`src/rtl/sysid_check_ctrl.sv`:
```
// sysid_check_ctrl
// Reads the two words of an Avalon-MM sysid slave (ID at address 0, build
// timestamp at address 1) and compares them against the values this image
// was built with. A mismatch is re-read up to MAX_RETRIES times. A stalled
// read that exceeds TIMEOUT_CYCLES ends the check. Results are sticky until
// the next accepted start. Every output comes straight from a flop.
module sysid_check_ctrl #(
    parameter logic [31:0] EXPECTED_ID    = 32'd0,
    parameter logic [31:0] EXPECTED_TS    = 32'd1553134383,
    parameter int unsigned MAX_RETRIES    = 3,
    parameter int unsigned TIMEOUT_CYCLES = 255
) (
    input  logic        clock,
    input  logic        reset_n,
    input  logic        start,
    output logic        avm_address,
    output logic        avm_read,
    input  logic [31:0] avm_readdata,
    input  logic        avm_waitrequest,
    output logic        busy,
    output logic        done,
    output logic        pass,
    output logic        fail,
    output logic        timeout,
    output logic [31:0] id_value,
    output logic [31:0] ts_value
);

    typedef enum logic [2:0] {
        S_IDLE  = 3'd0,
        S_RD_ID = 3'd1,
        S_RD_TS = 3'd2,
        S_CHECK = 3'd3,
        S_DONE  = 3'd4
    } state_t;

    localparam logic [15:0] TIMEOUT_LIM = 16'(TIMEOUT_CYCLES);
    localparam logic [3:0]  RETRY_LIM   = 4'(MAX_RETRIES);

    state_t      r_state;
    state_t      w_state_nxt;

    // Registered outputs and internal counters
    logic        r_avm_read;
    logic        r_avm_address;
    logic        r_busy;
    logic        r_done;
    logic        r_pass;
    logic        r_fail;
    logic        r_timeout;
    logic [31:0] r_id_value;
    logic [31:0] r_ts_value;
    logic [3:0]  r_retry_cnt;
    logic [15:0] r_wait_cnt;

    // Next values for the registers above
    logic        w_avm_read_nxt;
    logic        w_avm_address_nxt;
    logic        w_busy_nxt;
    logic        w_done_nxt;
    logic        w_pass_nxt;
    logic        w_fail_nxt;
    logic        w_timeout_nxt;
    logic [31:0] w_id_value_nxt;
    logic [31:0] w_ts_value_nxt;
    logic [3:0]  w_retry_cnt_nxt;
    logic [15:0] w_wait_cnt_nxt;

    // Bus handshake decode
    logic        w_in_read;
    logic        w_accept;
    logic        w_expire;
    logic        w_match;
    logic [15:0] w_wait_inc;

    assign w_in_read  = (r_state == S_RD_ID) || (r_state == S_RD_TS);
    assign w_accept   = w_in_read && !avm_waitrequest;
    assign w_wait_inc = r_wait_cnt + 16'd1;
    // The stall that brings the counter up to the limit is the last one allowed.
    assign w_expire   = w_in_read && avm_waitrequest && (w_wait_inc == TIMEOUT_LIM);
    assign w_match    = (r_id_value == EXPECTED_ID) && (r_ts_value == EXPECTED_TS);

    // State register
    // NOTE: sequential state uses non-blocking assignments so every flop samples pre-edge values.
    always_ff @(posedge clock or negedge reset_n) begin
        if (!reset_n) begin
            r_state <= S_IDLE;
        end else begin
            r_state <= w_state_nxt;
        end
    end

    // Next-state decode
    always_comb begin
        // NOTE: default first so every path assigns and no latch is inferred.
        w_state_nxt = r_state;
        case (r_state)
            S_IDLE: begin
                if (start) w_state_nxt = S_RD_ID;
            end
            S_RD_ID: begin
                if (!avm_waitrequest) w_state_nxt = S_RD_TS;
                else if (w_expire)    w_state_nxt = S_DONE;
            end
            S_RD_TS: begin
                if (!avm_waitrequest) w_state_nxt = S_CHECK;
                else if (w_expire)    w_state_nxt = S_DONE;
            end
            S_CHECK: begin
                if (w_match)                       w_state_nxt = S_DONE;
                else if (r_retry_cnt < RETRY_LIM)  w_state_nxt = S_RD_ID;
                else                               w_state_nxt = S_DONE;
            end
            S_DONE:  w_state_nxt = S_IDLE;
            default: w_state_nxt = S_IDLE;
        endcase
    end

    // Output and datapath next values; bus strobes follow the state being entered
    always_comb begin
        w_avm_read_nxt    = (w_state_nxt == S_RD_ID) || (w_state_nxt == S_RD_TS);
        w_avm_address_nxt = (w_state_nxt == S_RD_TS);
        w_busy_nxt        = (w_state_nxt == S_RD_ID) || (w_state_nxt == S_RD_TS)
                         || (w_state_nxt == S_CHECK);
        w_done_nxt        = (r_state == S_DONE);
        w_pass_nxt        = r_pass;
        w_fail_nxt        = r_fail;
        w_timeout_nxt     = r_timeout;
        w_id_value_nxt    = r_id_value;
        w_ts_value_nxt    = r_ts_value;
        w_retry_cnt_nxt   = r_retry_cnt;
        w_wait_cnt_nxt    = r_wait_cnt;

        case (r_state)
            S_IDLE: begin
                if (start) begin
                    w_pass_nxt      = 1'b0;
                    w_fail_nxt      = 1'b0;
                    w_timeout_nxt   = 1'b0;
                    w_retry_cnt_nxt = 4'd0;
                    w_wait_cnt_nxt  = 16'd0;
                end
            end
            S_RD_ID, S_RD_TS: begin
                if (w_accept) begin
                    w_wait_cnt_nxt = 16'd0;
                    if (r_state == S_RD_ID) w_id_value_nxt = avm_readdata;
                    else                    w_ts_value_nxt = avm_readdata;
                end else begin
                    w_wait_cnt_nxt = w_wait_inc;
                    if (w_expire) w_timeout_nxt = 1'b1;
                end
            end
            S_CHECK: begin
                if (w_match)                      w_pass_nxt      = 1'b1;
                else if (r_retry_cnt < RETRY_LIM) w_retry_cnt_nxt = r_retry_cnt + 4'd1;
                else                              w_fail_nxt      = 1'b1;
            end
            default: ;
        endcase
    end

    // Output and datapath registers
    always_ff @(posedge clock or negedge reset_n) begin
        if (!reset_n) begin
            r_avm_read    <= 1'b0;
            r_avm_address <= 1'b0;
            r_busy        <= 1'b0;
            r_done        <= 1'b0;
            r_pass        <= 1'b0;
            r_fail        <= 1'b0;
            r_timeout     <= 1'b0;
            r_id_value    <= 32'd0;
            r_ts_value    <= 32'd0;
            r_retry_cnt   <= 4'd0;
            r_wait_cnt    <= 16'd0;
        end else begin
            r_avm_read    <= w_avm_read_nxt;
            r_avm_address <= w_avm_address_nxt;
            r_busy        <= w_busy_nxt;
            r_done        <= w_done_nxt;
            r_pass        <= w_pass_nxt;
            r_fail        <= w_fail_nxt;
            r_timeout     <= w_timeout_nxt;
            r_id_value    <= w_id_value_nxt;
            r_ts_value    <= w_ts_value_nxt;
            r_retry_cnt   <= w_retry_cnt_nxt;
            r_wait_cnt    <= w_wait_cnt_nxt;
        end
    end

    assign avm_read    = r_avm_read;
    assign avm_address = r_avm_address;
    assign busy        = r_busy;
    assign done        = r_done;
    assign pass        = r_pass;
    assign fail        = r_fail;
    assign timeout     = r_timeout;
    assign id_value    = r_id_value;
    assign ts_value    = r_ts_value;

endmodule

```
`config.mk`:
```
export PLATFORM = asap7
export DESIGN_NAME = sysid_check_ctrl
export DESIGN_NICKNAME = d
export VERILOG_FILES = /design/src/rtl/sysid_check_ctrl.sv
export SDC_FILE = /design/constraint.sdc
export NUM_CORES = 1
export LEC_CHECK = 0
export ABC_CLOCK_PERIOD_IN_PS = 350
export BUFFER_PORTS_ARGS = -buffer_cell BUFx2_ASAP7_75t_R
export CAP_MARGIN = 20
export CORE_MARGIN = 1.2
export CORE_UTILIZATION = 56
export CORNER = BC
export CTS_BUF_LIST = BUFx16f_ASAP7_75t_R
export DETAILED_ROUTE_END_ITERATION = 10
export PLACE_DENSITY = 0.78
export SLEW_MARGIN = 10
export SYNTH_ARGS = -nofsm -noshare
export SYNTH_HDL_FRONTEND = slang
export SYNTH_SLANG_ARGS = --single-unit
```
`constraint.sdc`:
```
# times in ps, capacitances in fF
create_clock -name clock -period 350 [get_ports clock]
set_clock_uncertainty 10 [all_clocks]
set_input_delay 70 -clock clock [delete_from_list [all_inputs] [get_ports clock]]
set_output_delay 70 -clock clock [all_outputs]
set_load 5 [all_outputs]
```
==> results of run 1 <==
-- cell families after synthesis --
group,after synthesis,share of synthesized area
and+or+nand+nor,152,0.2086
AOI/OAI and AO/OA,116,0.1647
buffers and inverters,116,0.08846
DFF,94,0.5235
xor gates and xnor gates,6,0.01414
other,1,0.0006425
-- power by group through the flow --
stage | sequential [mW] | combinational, mW | clock (mW)
floorplan | 0.691 | 0.843 | 0
global placement | 0.723 | 1.03 | 0
detailed placement | 0.726 | 1.04 | 0
CTS | 0.721 | 1.04 | 0.412
global route | 0.731 | 1.08 | 0.423
finish | 0.722 | 1.03 | 0.409
-- cell type report --
class | instances | area (µm²)
well taps | 80 | 2.333
clock inverters | 7 | 0.4957
clock buffers | 9 | 2.887
flip-flops and latches | 94 | 35.63
fillers | 641 | 34.23
tie cells | 94 | 4.112
inverters | 91 | 3.980
repair buffers | 111 | 8.281
multi-input cells | 274 | 26.43
-- path summary, 6_finish.rpt --
path                               start           end  depth (start not counted)  slack [ps]
setup / recovery           r_wait_cnt[2]    r_state[2]                          6          81
hold / removal                      pass          pass                          1          29
setup reg to reg           r_wait_cnt[2]    r_state[2]                          6          81
hold reg to reg                     pass          pass                          1          29
max in group asynchronous        reset_n  ts_value[17]                          2         210
min in group asynchronous        reset_n  ts_value[27]                          1          34
-- per-stage QoR --
stage          std cells  worst slack (ps)  hold slack (ps)
2_1_floorplan        578             64.47            27.11
3_3_place_gp         744             87.96            28.57
3_5_place_dp         744             84.74            28.84
4_1_cts              760             82.07            29.12
5_1_grt              760             74.86            30.42
6_report             760             81.18            29.16
-- worst register-to-register path: cells and delay by family (launching register included) --
kind             cells  stage delay (ps)
AO/OA/AOI/OAI        1               31
AND/OR/NAND/NOR      5              155
flip-flops           1               59
-- per-layer routing --
metal	share of wire	GRT usage	wire, µm
M7	0	0	0
M6	0	0	0
M5	0.040	0.03235	57
M4	0.11	0.02374	164
M3	0.48	0.1901	693
M2	0.36	0.2341	526
-- state kept, by name (all words and copies together), names as in the netlist --
name / count
avm_address: 1
avm_read: 1
busy: 1
done: 1
fail: 1
id_value: 32
pass: 1
r_retry_cnt: 4
r_state: 3
r_wait_cnt: 16
timeout: 1
ts_value: 32
-- placed cells by master, fill, tap and decap left out, drive strengths merged --
cell type	n
BUF	120
INV	98
DFFASRHQN	94
TIEHI	94
AO21	77
NOR2	39
AND2	36
OR4	23
OR3	13
OAI21	13
OA21	12
NAND2	10
AND4	9
AND3	8
XNOR2	5
OR5	4
OR2	4
AOI21	4
AND5	3
AO22	3
AO32	3
OA211	2
NAND3	2
NOR3	1
AOI22	1
XOR2	1
OAI22	1
==> flow_summary.json, run 1 <==
{
  "grt_pass1_wl_mm": 2.305,
  "hp-class": "reg2reg",
  "combPwrFrac": 0.478,
  "clockBufferDepth": 2,
  "period_share": 0.7681,
  "ys_ff_latch": 94,
  "p_int_mw": 1.268,
  "dr.pass1.iters": 3,
  "p_total_mw": 2.166,
  "p_leak_nw": 39.21,
  "ys.flop_type": "DFFASRHQNx1",
  "crit_arrival_ps": 281,
  "fin_nets": 711,
  "rsz0062_at_grt": "false",
  "async_flop_share": 1.000,
  "clk_latency_ps": 38,
  "max_freq_ghz": 3.720,
  "worstPathCellList": "OR4x1, OR5x1, OR4x1, OA211x2, OR4x2, NAND2x1",
  "finalHoldViolCount": 0,
  "dieHeight_um": 13.43,
  "status": "complete, no violations",
  "core_um2": 118.4,
  "peakVddDrop_mv": 11.73,
  "power_per_cell_area_nw_per_um2": 25740,
  "cp_num_buf_inv": 0,
  "h-tree-depth": 3,
  "grt_pass1_vias": 4694,
  "crit_top_cell": "OR4x1",
  "path_max_fanout": 7,
  "die_w_um": 13.43,
  "path_clk_slew_ps": 10,
  "drc": 0,
  "synth_top_cell_by_area": "DFFASRHQNx1",
  "start_kind": "flip-flop",
  "post_cts_resized": 0,
  "synthCells": 485,
  "num_rows": 40,
  "synthDistinctLibCells": 29,
  "antenna_cells": 0,
  "die-area_um2": 180.2,
  "cpLargestDelayFamily": "simple AND/OR/NAND/NOR gates",
  "end_kind": "flip-flop",
  "sw_frac_of_total": 0.4148,
  "slowest_stage": "DFFASRHQNx1",
  "setup_violations": 0,
  "synth.most_common_cell": "DFFASRHQNx1",
  "vias": 5065,
  "pwr-share-clk": 0.189,
  "final_layout_size_suffix_gt1_frac": 0.2779,
  "worstPathRequired_ps": 363,
  "area_delta_synth_final_pct": 23.62,
  "viasPerCell": 6.664,
  "postCtsSetupBuffers": 0,
  "grt_max_degree": 66,
  "yosysSeqAreaShare": 0.5235,
  "netlist.area_leader.share": 0.5235,
  "fin_area_um2": 84.16,
  "synthTopCellsByArea": "DFFASRHQNx1, AO21x1, INVx1",
  "yosysWarnings": 1,
  "fin_crit_ps": 268.8,
  "cts_hold_buf": 0,
  "slew_viol_final": 0,
  "ys_top_cells_by_count": "DFFASRHQNx1, INVx1, AO21x1",
  "numCtsBuffers": 9,
  "dp_hpwl_mm": 1.078,
  "io_buffers": 106,
  "postPlaceCellArea_um2": 80.77,
  "power.switching_uw": 898.4,
  "pwr-share-seq": 0.333,
  "wirelength_mm": 1.442,
  "fin_util": 0.7108,
  "io_pins": 107,
  "wl_per_cell_um": 1.897,
  "drt_iter0_markers": 209,
  "routabilityCongestion": 0.5430,
  "start_util": 0.5750,
  "cts_root_buf": "BUFx16f",
  "cts_sinks": 94,
  "track_usage": 0.09752,
  "maxSlewHeadroom": 0.6736,
  "slowest_delay_ps": 59,
  "tightest_slew_ps": 104.5,
  "grt-ovfl-total": 0,
  "cts_tree": "done",
  "netlist_area_um2": 68.07,
  "max-cap-violations": 0,
  "worstSetupPathType": "reg2reg",
  "finalSetupTns_ps": 0,
  "postRouteAntennaNets": 0,
  "synth.avg_cell_area_um2": 0.1404
}
No activity file was read; power rests on OpenSTA's default activity.
==> run 2, diff against run 1 <==
- ABC_AREA: default -> 1
- ABC_CLOCK_PERIOD_IN_PS: 350 -> 270
- CORE_UTILIZATION: 56 -> 57
- clock period: 350 -> 270 ps (I/O delays scaled with it)
==> flow_summary.json, run 2 <==
{
  "status": "complete, no violations",
  "die-area_um2": 195.4,
  "synth_top_cell_by_area": "DFFASRHQNx1",
  "drc": 0,
  "slew_viol_final": 0,
  "end_kind": "flip-flop",
  "pwr-share-seq": 0.314,
  "netlist_area_um2": 76.40,
  "setup_violations": 0,
  "fin_ws_ps": 11.33,
  "nFillCells": 678,
  "sw_frac_of_total": 0.4411,
  "num_rows": 42,
  "multi_input_comb_area_um2": 34.06,
  "vias": 5807,
  "final_common_cell": "INVx1",
  "yosysSeqAreaShare": 0.4664,
  "worstPathRequired_ps": 283,
  "seq_area_um2": 35.63,
  "synthDistinctLibCells": 33,
  "tightest_slew_ps": 108.5,
  "grt_pass1_wl_mm": 2.612,
  "synthTopCellsByArea": "DFFASRHQNx1, AO21x1, AND3x1",
  "fin_util": 0.7289,
  "wirelength_mm": 1.655,
  "dieHeight_um": 13.98,
  "dp_hpwl_mm": 1.298,
  "start_util": 0.5857,
  "wl_per_cell_um": 1.894,
  "max_freq_ghz": 3.866,
  "dr.pass1.iters": 4,
  "drt_iter0_markers": 89,
  "fin_area_um2": 95.08,
  "async_flop_share": 1.000,
  "max-cap-violations": 0,
  "path_clk_slew_ps": 9,
  "grt_max_degree": 38,
  "path_max_fanout": 4,
  "postPlaceCellArea_um2": 91.07,
  "io_pins": 107,
  "final_layout_size_suffix_gt1_frac": 0.2494,
  "fin_nets": 821,
  "ys_ff_latch": 94,
  "worstSetupPathType": "reg2reg",
  "cts_sinks": 94,
  "power.switching_mw": 1.233,
  "crit_arrival_ps": 271,
  "start_kind": "flip-flop",
  "grt_pass1_vias": 5355,
  "fin_crit_ps": 258.7,
  "synthCells": 570,
  "grt-ovfl-total": 0,
  "cts_root_buf": "BUFx16f",
  "clk_latency_ps": 39,
  "cts_hold_buf": 0,
  "track_usage": 0.1045,
  "pwr-share-clk": 0.190,
  "finalSetupTns_ps": 0,
  "period_share": 0.9580,
  "core_um2": 130.4,
  "ys.flop_type": "DFFASRHQNx1",
  "clockBufferDepth": 2,
  "h-tree-depth": 3,
  "antenna_cells": 0,
  "p_int_mw": 1.562,
  "synth.most_common_cell": "INVx1",
  "maxSlewHeadroom": 0.6610,
  "synth.avg_cell_area_um2": 0.1340,
  "area_delta_synth_final_pct": 24.45,
  "rsz0062_at_grt": "false",
  "postRouteAntennaNets": 0,
  "numCtsBuffers": 9,
  "combPwrFrac": 0.497,
  "cts_tree": "done",
  "io_buffers": 106,
  "die_w_um": 13.98,
  "finalHoldViolCount": 0,
  "p_leak_nw": 45.44,
  "most-common-layout-cells": "INVx1, BUFx2, DFFASRHQNx1, TIEHIx1, AO21x1",
  "viasPerCell": 6.644,
  "hp-class": "in2async",
  "rrSetupSlack_ps": 11,
  "power_per_cell_area_nw_per_um2": 29400,
  "yosysWarnings": 1,
  "dpl_worst_slack_ps": 6.793,
  "ys_top_cells_by_count": "INVx1, DFFASRHQNx1, AO21x1",
  "peakVddDrop_mv": 11.85,
  "netlist.area_leader.share": 0.4664,
  "routabilityCongestion": 0.5740
}
[run 2: cell count changes in the layout (fill, tap and decap cells not counted), moves of 6 or more]
cell     previous run  this run
AND2x2             36        12
AND3x1              8        56
AND4x1              9        16
AO21x1             77        70
BUFx3               3        23
INVx1              91       113
NAND2x1            10        45
NOR2x1             38        46
NOR2x2              1         7
NOR3x1              1         8
OA21x2             12         4
OR3x1              13         1
OR4x1              22         7
XOR2x2              1         9
[run 2: critical path, stage by stage (launching register included)]
cell,delay [ps]
DFFASRHQNx1,54
NOR2x2,12
NAND2x1,18
INVx1,22
NAND3x2,24
XOR2x2,31
NAND2x1,9
NOR3x1,13
AOI21x1,19
INVx2,10
OAI21x1,11
NAND2x2,10
[run 2: worst paths after layout]
check                      cells after the start              from        endpoint
hold / removal                                 1           reset_n  r_wait_cnt[14]
hold reg to reg                                1              fail            fail
setup reg to reg                              11     r_wait_cnt[9]        avm_read
setup / recovery                              11     r_wait_cnt[9]        avm_read
min in group clock                             3  avm_readdata[13]    ts_value[13]
max in group asynchronous                      2           reset_n   r_wait_cnt[3]
[run 2: power groups by stage]
stage / clock [mW] / sequential, mW / combinational [mW]
after floorplan: 0 / 0.866 / 1.05
after global placement: 0 / 0.882 / 1.37
after detailed placement: 0 / 0.885 / 1.38
after CTS: 0.532 / 0.877 / 1.38
after global routing: 0.547 / 0.887 / 1.44
final: 0.531 / 0.877 / 1.39
[run 2: per-stage QoR]
stage / power (mW) / hold WS (ps) / instances
CTS: 2.790 / 20.88 / 869
floorplan: 1.917 / 26.88 / 663
global placement: 2.250 / 28.12 / 853
detailed placement: 2.261 / 28.91 / 853
global route: 2.876 / 19.60 / 874
finish: 2.795 / 19.89 / 874
[run 2: what timing repair did]
item / in CTS / in global routing
setup endpoints to repair: 0 / 2
setup buffers: 0 / 5
gates resized for setup: 0 / 2
endpoints found under the hold margin: 0 / 0
[run 2: area by class of cell]
class,instances,share of cell area
Timing Repair Buffer,133,0.1086
Multi-Input combinational cell,337,0.3582
Inverter,116,0.05398
Tap cell,84,0.02576
Clock inverter,7,0.005061
Sequential cell,94,0.3748
Tie cell,94,0.04324
Clock buffer,9,0.03036
[run 2: kinds of logic (layout without fill, tap and decap cells)]
logic type / Yosys count / in the layout / synth area share
compound gates: 109 / 109 / 0.1420
xor+xnor: 10 / 10 / 0.02099
buf+inv: 138 / 265 / 0.08912
flops: 94 / 94 / 0.4664
other cells: 1 / 94 / 0.0005725
simple gates: 218 / 218 / 0.2809
[run 2: routing by layer]
| metal | share of wire | routed length (µm) | vias to the layer above | global-route usage |
|---|---|---|---|---|
| M1 | - | - | 2172 | - |
| M2 | 0.34 | 556 | 3136 | 0.2365 |
| M3 | 0.49 | 808 | 427 | 0.2040 |
| M4 | 0.13 | 218 | 72 | 0.03336 |
| M5 | 0.044 | 72 | 0 | 0.03997 |
| M6 | 0 | 0 | 0 | 0 |
| M7 | 0 | 0 | - | 0 |
==> run 3, diff against run 2 <==
- CORE_UTILIZATION: 57 -> 40
- PLACE_DENSITY: 0.78 -> 0.58
==> flow_summary.json, run 3 (synthesis gave the netlist of run 2 again) <==
{
  "status": "complete, no violations",
  "grt_pass1_vias": 5485,
  "cts_sinks": 94,
  "multi_input_comb_area_um2": 33.91,
  "peakVddDrop_mv": 6.417,
  "worstSetupPathType": "reg2reg",
  "wl_per_cell_um": 2.009,
  "h-tree-depth": 3,
  "fin_ws_ps": 7.627,
  "postRouteAntennaNets": 0,
  "io_buffers": 106,
  "core_um2": 185.9,
  "area_delta_synth_final_pct": 24.75,
  "path_clk_slew_ps": 9,
  "final_common_cell": "INVx1",
  "fin_nets": 823,
  "setup_violations": 0,
  "dr.pass1.iters": 4,
  "hp-class": "in2async",
  "die-area_um2": 263.1,
  "dp_hpwl_mm": 1.397,
  "grt_max_degree": 38,
  "cts_root_buf": "BUFx16f",
  "maxSlewHeadroom": 0.5855,
  "cts_tree": "done",
  "period_share": 0.9718,
  "tightest_slew_ps": 132.6,
  "start_kind": "flip-flop",
  "io_pins": 107,
  "nFillCells": 1021,
  "dieHeight_um": 16.22,
  "routabilityCongestion": 0.5563,
  "antenna_cells": 0,
  "end_kind": "flip-flop",
  "p_leak_nw": 45.21,
  "num_rows": 50,
  "dpl_worst_slack_ps": 5.664,
  "track_usage": 0.08360,
  "viasPerCell": 6.493,
  "grt-ovfl-total": 0,
  "fin_crit_ps": 262.4,
  "numCtsBuffers": 9,
  "start_util": 0.4110,
  "drt_iter0_markers": 160,
  "max_freq_ghz": 3.811,
  "grt_pass1_wl_mm": 2.817,
  "power_per_cell_area_nw_per_um2": 29270,
  "wirelength_mm": 1.790,
  "max-cap-violations": 0,
  "drc": 0,
  "vias": 5785,
  "finalHoldViolCount": 0,
  "seq_area_um2": 35.63,
  "die_w_um": 16.22,
  "clk_latency_ps": 38,
  "clockBufferDepth": 2,
  "most-common-layout-cells": "INVx1, BUFx2, DFFASRHQNx1, TIEHIx1, AO21x1",
  "slew_viol_final": 0,
  "path_max_fanout": 4,
  "crit_arrival_ps": 275,
  "final_layout_size_suffix_gt1_frac": 0.2478,
  "worstPathRequired_ps": 283,
  "finalSetupTns_ps": 0
}
==> run 3: worst max-delay path, stage by stage, from the launching register on <==
cell	delay, ps
DFFASRHQNx1	54
NOR2x2	12
NAND2x1	18
INVx1	19
NAND3x1	26
XOR2x2	33
NAND2x1	9
NOR3x1	13
AOI21x1	19
INVx2	10
OAI21x1	11
NAND2x2	10
==> run 3: what timing repair did <==
item                                    CTS  global route
setup buffers                             0             5
endpoints found under the setup margin    0             3
gates resized for setup                   0             0
hold buffers                              0             0
==> run 3: report_power, final <==
group          leakage (nW)  switching, mW  internal [mW]  total, mW
sequential             10.3          0.133          0.740      0.873
combinational          31.7          0.886          0.505       1.39
clock                  3.18          0.214          0.311      0.525
total                  45.2           1.23           1.56       2.79
==> run 3: through the flow <==
stage	total power, mW	area (µm²)	utilization	instances	hold WS, ps
5_1_grt	2.886	95.31	0.5127	891	22.60
3_5_place_dp	2.274	91.59	0.4927	871	29.01
3_3_place_gp	2.269	91.59	0.4927	871	28.49
2_1_floorplan	1.917	80.47	-	663	26.88
4_1_cts	2.799	94.87	0.5104	886	23.77
6_report	2.790	95.31	0.5127	891	20.94
==> run 3: layout make-up <==
| class | instances | share of cell area |
|---|---|---|
| Sequential cell | 94 | 0.3739 |
| Multi-Input combinational cell | 337 | 0.3558 |
| Timing Repair Buffer | 135 | 0.1083 |
| Inverter | 116 | 0.05385 |
| Tie cell | 94 | 0.04314 |
| Tap cell | 100 | 0.03060 |
| Clock buffer | 9 | 0.03029 |
| Clock inverter | 6 | 0.004130 |
==> run 3: final timing paths <==
path,from,to,slack [ps],depth (start not counted)
setup / recovery,r_wait_cnt[9],avm_read,8,11
hold / removal,reset_n,r_wait_cnt[9],21,1
setup reg to reg,r_wait_cnt[9],avm_read,8,11
hold reg to reg,fail,fail,29,1
max in group asynchronous,reset_n,ts_value[14],142,2
min in group clock,avm_readdata[13],ts_value[13],29,3
==> run 3: layer usage <==
layer / GRT usage / wire (µm) / vias up
M6: 0 / 0 / 0
M3: 0.1642 / 853 / 324
M1: - / - / 2176
M4: 0.02397 / 155 / 67
M7: 0 / 0 / -
M5: 0.02740 / 72 / 0
M2: 0.1938 / 708 / 3218
